<file path="src/rtl/pe_pkg.sv">
// Shared types, default widths and arithmetic helpers for the systolic PE array.
package pe_pkg;

    localparam int unsigned PE_DATA_WIDTH = 8;
    localparam int unsigned PE_COEF_WIDTH = 8;
    localparam int unsigned PE_ACC_WIDTH  = 20;

    typedef enum logic {
        PE_SUM  = 1'b0,
        PE_DIFF = 1'b1
    } pe_mode_e;

    // Signed add of a and b, clamped to the signed range of 'width' bits (width <= 64).
    function automatic logic signed [63:0] sat_add(input logic signed [63:0] a,
                                                   input logic signed [63:0] b,
                                                   input int unsigned        width);
        logic signed [64:0] s;
        logic signed [64:0] maxV;
        logic signed [64:0] minV;
        s    = {a[63], a} + {b[63], b};
        maxV = (65'sd1 <<< (width - 1)) - 65'sd1;
        minV = -(65'sd1 <<< (width - 1));
        if (s > maxV) begin
            return maxV[63:0];
        end
        if (s < minV) begin
            return minV[63:0];
        end
        return s[63:0];
    endfunction

endpackage

</file>
<file path="src/rtl/pe_sat_acc.sv">
// Stage-2 accumulate: partial sum plus sign-extended product, with overflow detect and
// optional clamp to the signed ACC_WIDTH range.
module pe_sat_acc #(
    parameter int unsigned ACC_WIDTH = 20,
    parameter bit          SATURATE  = 1'b1
) (
    input  logic [ACC_WIDTH-1:0] zIn,
    input  logic [ACC_WIDTH:0]   addend,
    output logic [ACC_WIDTH-1:0] zOut,
    output logic                 overflow
);

    logic [ACC_WIDTH:0] sum;

    always_comb begin
        sum      = {zIn[ACC_WIDTH-1], zIn} + addend;
        overflow = sum[ACC_WIDTH] ^ sum[ACC_WIDTH-1];
        zOut     = sum[ACC_WIDTH-1:0];
        if (SATURATE && overflow) begin
            // The extra top bit holds the true sign of the unclamped result.
            zOut = sum[ACC_WIDTH] ? {1'b1, {(ACC_WIDTH-1){1'b0}}}
                                  : {1'b0, {(ACC_WIDTH-1){1'b1}}};
        end
    end

endmodule

</file>
<file path="src/rtl/systolic_pe_mac.sv">
// Systolic array processing element: pre-add/sub, coefficient multiply, partial-sum
// accumulate, with one-cycle forwarding of data and control to the next PE.
module systolic_pe_mac
    import pe_pkg::*;
#(
    parameter int unsigned DATA_WIDTH = PE_DATA_WIDTH,
    parameter int unsigned COEF_WIDTH = PE_COEF_WIDTH,
    parameter int unsigned ACC_WIDTH  = PE_ACC_WIDTH,
    parameter bit          SATURATE   = 1'b1
) (
    input  logic                  clk,
    input  logic                  rst_n,
    input  logic                  en,
    input  logic                  validIn,
    input  logic [DATA_WIDTH-1:0] xIn,
    input  logic [DATA_WIDTH-1:0] xDelayIn,
    input  logic [ACC_WIDTH-1:0]  zIn,
    input  logic [COEF_WIDTH-1:0] CoefficientIn,
    input  logic                  sumDiffSelIn,
    input  logic                  loadIn,
    input  logic                  clrOvf,
    output logic                  validOut,
    output logic [DATA_WIDTH-1:0] xOut,
    output logic [DATA_WIDTH-1:0] xDelayOut,
    output logic [ACC_WIDTH-1:0]  zOut,
    output logic [COEF_WIDTH-1:0] CoefficientOut,
    output logic                  sumDiffSelOut,
    output logic                  loadOut,
    output logic                  ovf
);

    localparam int unsigned PROD_WIDTH = DATA_WIDTH + COEF_WIDTH + 1;
    localparam int unsigned SUM_WIDTH  = ACC_WIDTH + 1;

    pe_mode_e mode;

    logic signed [DATA_WIDTH:0]   xExt;
    logic signed [DATA_WIDTH:0]   xDelayExt;
    logic signed [DATA_WIDTH:0]   preD;
    logic signed [COEF_WIDTH-1:0] coefSelD;

    logic signed [DATA_WIDTH:0]   preQ;
    logic signed [COEF_WIDTH-1:0] coefS1Q;
    logic signed [COEF_WIDTH-1:0] coefRegQ;
    logic [ACC_WIDTH-1:0]         zS1Q;
    logic                         validS1Q;

    logic signed [PROD_WIDTH-1:0] prodA;
    logic signed [PROD_WIDTH-1:0] prodB;
    logic signed [PROD_WIDTH-1:0] prod;
    logic signed [SUM_WIDTH-1:0]  prodExt;
    logic [ACC_WIDTH-1:0]         accZ;
    logic                         accOvf;

    // Stage 1: exact pre-add/sub and coefficient select (a load cycle uses its own coefficient).
    always_comb begin
        mode      = pe_mode_e'(sumDiffSelIn);
        xExt      = {xIn[DATA_WIDTH-1], xIn};
        xDelayExt = {xDelayIn[DATA_WIDTH-1], xDelayIn};
        preD      = (mode == PE_DIFF) ? (xExt - xDelayExt) : (xExt + xDelayExt);
        coefSelD  = loadIn ? CoefficientIn : coefRegQ;
    end

    // Stage 2: exact signed product, resized to the accumulator's guard width.
    always_comb begin
        prodA   = PROD_WIDTH'(preQ);
        prodB   = PROD_WIDTH'(coefS1Q);
        prod    = prodA * prodB;
        prodExt = SUM_WIDTH'(prod);
    end

    pe_sat_acc #(
        .ACC_WIDTH (ACC_WIDTH),
        .SATURATE  (SATURATE)
    ) u_acc (
        .zIn      (zS1Q),
        .addend   (prodExt),
        .zOut     (accZ),
        .overflow (accOvf)
    );

    always_ff @(posedge clk or negedge rst_n) begin
        if (!rst_n) begin
            preQ           <= '0;
            coefS1Q        <= '0;
            coefRegQ       <= '0;
            zS1Q           <= '0;
            validS1Q       <= 1'b0;
            xOut           <= '0;
            xDelayOut      <= '0;
            CoefficientOut <= '0;
            sumDiffSelOut  <= 1'b0;
            loadOut        <= 1'b0;
            zOut           <= '0;
            validOut       <= 1'b0;
            ovf            <= 1'b0;
        end else if (en) begin
            preQ           <= preD;
            coefS1Q        <= coefSelD;
            if (loadIn) begin
                coefRegQ <= CoefficientIn;
            end
            zS1Q           <= zIn;
            validS1Q       <= validIn;
            xOut           <= xIn;
            xDelayOut      <= xDelayIn;
            CoefficientOut <= CoefficientIn;
            sumDiffSelOut  <= sumDiffSelIn;
            loadOut        <= loadIn;
            zOut           <= accZ;
            validOut       <= validS1Q;
            // Set has priority over clear; invalid samples never set the flag.
            if (validS1Q && accOvf) begin
                ovf <= 1'b1;
            end else if (clrOvf) begin
                ovf <= 1'b0;
            end
        end
    end

endmodule

</file>
<file path="config.mk">
export PLATFORM = ihp-sg13g2
export DESIGN_NAME = systolic_pe_mac
export DESIGN_NICKNAME = d
export VERILOG_FILES = /design/src/rtl/pe_pkg.sv /design/src/rtl/pe_sat_acc.sv /design/src/rtl/systolic_pe_mac.sv
export SDC_FILE = /design/constraint.sdc
export NUM_CORES = 1
export LEC_CHECK = 0
export BUFFER_PORTS_ARGS = -buffer_cell sg13g2_buf_4
export CORE_MARGIN = 22
export CORE_UTILIZATION = 47
export DETAILED_ROUTE_END_ITERATION = 10
export GPL_TIMING_DRIVEN = 0
export PLACE_DENSITY = 0.7
export SYNTH_ARGS = -nofsm -noshare
export SYNTH_HDL_FRONTEND = slang
export SYNTH_HIERARCHICAL = 1
export SYNTH_SLANG_ARGS = --single-unit
</file>
<file path="constraint.sdc">
create_clock -name clk -period 5.1 [get_ports clk]
set_clock_uncertainty 0.05 [all_clocks]
set_input_delay 0.255 -clock clk [delete_from_list [all_inputs] [get_ports clk]]
set_output_delay 0.255 -clock clk [all_outputs]
set_load 0.01 [all_outputs]
</file>
==> PnR_summary.wiki <==
{| class="wikitable"
! Metric !! Value
|-
| Status || finished, violations left
|-
| Failing checks || fanout limit, setup timing
|-
| Number of nets in the layout || 1495
|-
| Crit path max-delay cell type || sg13g2_and4_1
|-
| Clock sink count || 86
|-
| Crit path capture type || flop
|-
| Metal4 WL post-DR || ~1900 um
|-
| Ratio of cells with drive above 1 in the final layout || between 10% and 20%
|-
| Row count || 48
|-
| Synth unique cells || 36
|-
| Die outline height || ~230 um
|-
| Final critical-path setup slack || -0.0248 ns
|-
| Area of the core region || 33200 um2
|-
| Ys flop type || sg13g2_dfrbpq_1
|-
| Drt first-iter violations || between 500 and 600
|-
| Number of placed instances, taps included || 1328
|-
| Total area of multi-input combinational cells || approximately 11000 um2
|-
| Metal3 Routed Length || 16400 um
|-
| Finished Layout Cells || roughly 1500
|-
| Later-pin clock latency in the skew report || roughly 0.30 ns
|-
| Largest net degree at the start of global routing || 17
|-
| Post-detailed-route via-to-cell ratio || between 6 and 7
|-
| Sum of routed wire segments on Metal2 || 18500 um
|-
| Number of slew-limit violations in the final report || 0
|-
| Portion of the post-synthesis area used by sequential elements || a little over a quarter
|-
| Design area || about 20000 um2
|-
| Stage delay of the slowest cell on the critical path || 0.23 ns
|-
| Top cell family by delay on the critical path || compound AO/OA/AOI/OAI gates
|-
| Final count of negative-setup-slack endpoints || 6
|-
| Grt Metal4 use || less than 1%
|-
| GR peak layer || Metal2
|-
| Req. time, crit path || 5.23 ns
|-
| Cell type with the largest total area after synthesis || sg13g2_dfrbpq_1
|-
| Class of the most critical setup path || reg2reg
|-
| Initial Util || about 47%
|-
| Initial antenna violation count || 0
|-
| Total track usage || a little under a tenth
|-
| Count of port buffers added during placement || 96
|-
| Fraction of Metal2 tracks used by global routing || 21.9%
|-
| Worst-margin pin slew || approximately 0.37 ns
|-
| Number of hold violations in the final report || 0
|-
| Top cells by area, synth || sg13g2_dfrbpq_1 27%, sg13g2_xnor2_1 12%, sg13g2_mux2_1 9.6%
|-
| DP Worst Slack || -1.05 ns
|-
| Net count after synthesis || roughly 1200
|-
| P&R area growth vs syn || 26.8%
|-
| Maximum capacitance violations || 0
|-
| Global-route wire length before repair || around 56000 um
|-
| CTS tree || done
|-
| Area taken by flip-flops and latches || roughly 4200 um2
|-
| Grt ovf || 0
|-
| Filler instances || around 1800
|-
| Number of storage elements in the synthesis netlist || 86
|-
| Total standard cell area after synthesis || roughly 16000 um2
|-
| Timing-limited maximum frequency || between 0.15 and 0.2 GHz
|-
| Pins over their fanout limit || 1
|-
| Die X || about 230 um
|-
| Aggregate routed wire length || 36800 um
|-
| Wire per inst || 25.4 um
|-
| Cells after synthesis || approximately 1200
|-
| Final HPWL DP || approximately 28000 um
|-
| RSZ-0062 raised after global routing || true
|-
| Total via count after detailed routing || roughly 9200
|-
| Synth Warn # || 4
|-
| Clock Pin Slew Worst Setup and Hold Paths || roughly 0.030 ns
|-
| Final weighted congestion in routability-driven placement || 0.518
|-
| Most frequent cell on the critical path || sg13g2_o21ai_1
|-
| Count of unresolved DRC violations after routing || 0
|-
| Metal3 Usage GRT || around 15%
|-
| Post-route minimum period || slightly above 5 ns
|-
| Count of buffer and inverter cells on the critical path || 10
|-
| CTS max path bufs || 2
|-
| Share of the synthesized area in the top cell type || 26.7%
|-
| Post-DP Area || 17700 um2
|-
| Count of boundary I/O pins || 99
|-
| Diodes inserted || 0
|-
| Via count of the first global-routing pass || 8855
|-
| TritonCTS buffer count || 17
|-
| Count of H-tree levels built during CTS || 4
|-
| Worst rel slew slack || 85.3%
|-
| Number of well-tap cells placed || 0
|-
| Mean instance size in the synthesized netlist || 13.6 um2
|-
| Initial DRT Pass Iterations || 4
|-
| Root Buffer || sg13g2_buf_8
|-
| Critical path launch point type || flop
|-
| Count of antenna-violating nets left after detailed routing || 0
|-
| Maximum net fanout on the critical path || 8
|-
| Post-route clock period utilization || 100%
|-
| Die Outline Area || just over 50000 um2
|-
| Kind of path behind the tightest hold check || in2reg
|-
| Crit path arrival time || 5.25 ns
|}
==> final cells by class <==
class	count	share of cell area, %
Multi-Input combinational cell	947	53.4
Sequential cell	86	21.1
Timing Repair Buffer	273	15.7
Buffer	75	4.42
Clock buffer	17	3.75
Inverter	44	1.24
Clock inverter	10	0.273
==> synth_stat cells, drive strengths merged (25+ instances only) <==
cell type / count
o21ai: 109
mux2: 83
nor2: 89
nor2b: 25
nor3: 29
dfrbpq: 86
xor2: 43
a221oi: 41
inv: 44
buf: 78
xnor2: 127
a21o: 30
a21oi: 68
and2: 33
a22oi: 26
nand2: 117
==> placed cells by master (no fill, tap or decap), types with 2 or more instances in the layout <==
cell / count
sg13g2_nand4_1: 19
sg13g2_nand3b_1: 7
sg13g2_and4_1: 7
sg13g2_or2_1: 24
sg13g2_a22oi_1: 26
sg13g2_mux2_1: 83
sg13g2_nor4_1: 5
sg13g2_buf_16: 24
sg13g2_nor2_2: 4
sg13g2_a21o_1: 29
sg13g2_or3_1: 3
sg13g2_buf_2: 27
sg13g2_xnor2_1: 127
sg13g2_nor3_1: 21
sg13g2_buf_8: 20
sg13g2_nor2_1: 85
sg13g2_nor3_2: 8
sg13g2_nand2_1: 112
sg13g2_nand2b_1: 20
sg13g2_and3_1: 9
sg13g2_inv_2: 2
sg13g2_nor4_2: 8
sg13g2_inv_1: 51
sg13g2_dfrbpq_2: 4
sg13g2_a21oi_1: 61
sg13g2_a21oi_2: 7
sg13g2_nor2b_1: 24
sg13g2_or4_1: 2
sg13g2_nand3_1: 23
sg13g2_nand2_2: 5
sg13g2_o21ai_1: 109
sg13g2_buf_1: 179
sg13g2_buf_4: 115
sg13g2_a221oi_1: 41
sg13g2_dfrbpq_1: 82
sg13g2_and2_1: 33
sg13g2_xor2_1: 43
==> stage by stage <==
step	utilization, %	TNS, ns	hold WS [ns]
floorplan	-	0	0.224
global placement	51.7	-6.25	0.239
detailed placement	53.4	-13.69	0.241
CTS	58.0	0	0.0638
global route	60.2	-4.97	0.0388
finish	60.2	-0.0550	0.0944
==> flip-flops by register name, indices dropped and copies added (netlist names), 8 cells and up <==
signal,count
coefRegQ,8
xDelayOut,8
CoefficientOut,8
xOut,8
preQ,9
zOut,20
zS1Q,20
==> cell families (layout without fill, tap and decap cells) <==
logic type / after synthesis / in the layout / synth area share (%)
AND/OR/NAND/NOR: 420 / 420 / 23.2
buffers and inverters: 122 / 419 / 6.63
multiplexers: 83 / 83 / 9.56
XOR/XNOR: 170 / 170 / 15.7
AO/OA/AOI/OAI: 274 / 274 / 18.2
flip-flops: 86 / 86 / 26.7
==> routing by layer <==
metal / up-vias / part of all wire [%]
Metal5: - / 0.041
Metal4: 4 / 5.2
Metal3: 324 / 45
Metal2: 4177 / 50
Metal1: 4673 / -
==> final timing paths <==
kind                        startpoint        to  slack, ns  cells past startpoint
hold reg to reg                loadOut   loadOut       0.25                      2
setup reg to reg           coefRegQ[7]  zOut[18]      -0.02                     37
max in group asynchronous        rst_n  zS1Q[13]       4.02                      5
hold / removal                 zIn[12]  zS1Q[12]       0.09                      2
min in group asynchronous        rst_n   xOut[0]       0.23                      2
setup / recovery           coefRegQ[7]  zOut[18]      -0.02                     37
==> timing repair <==
| action | 4_1_cts | 5_1_grt |
|---|---|---|
| pin swaps | 47 | 57 |
| hold buffers | 0 | 0 |
| resized for setup | 72 | 55 |
| setup buffers | 64 | 41 |
| setup endpoints to repair | 21 | 21 |
Power is not shown: default switching activity piles up to over one toggle a cycle in this logic, so the estimate is an artifact.
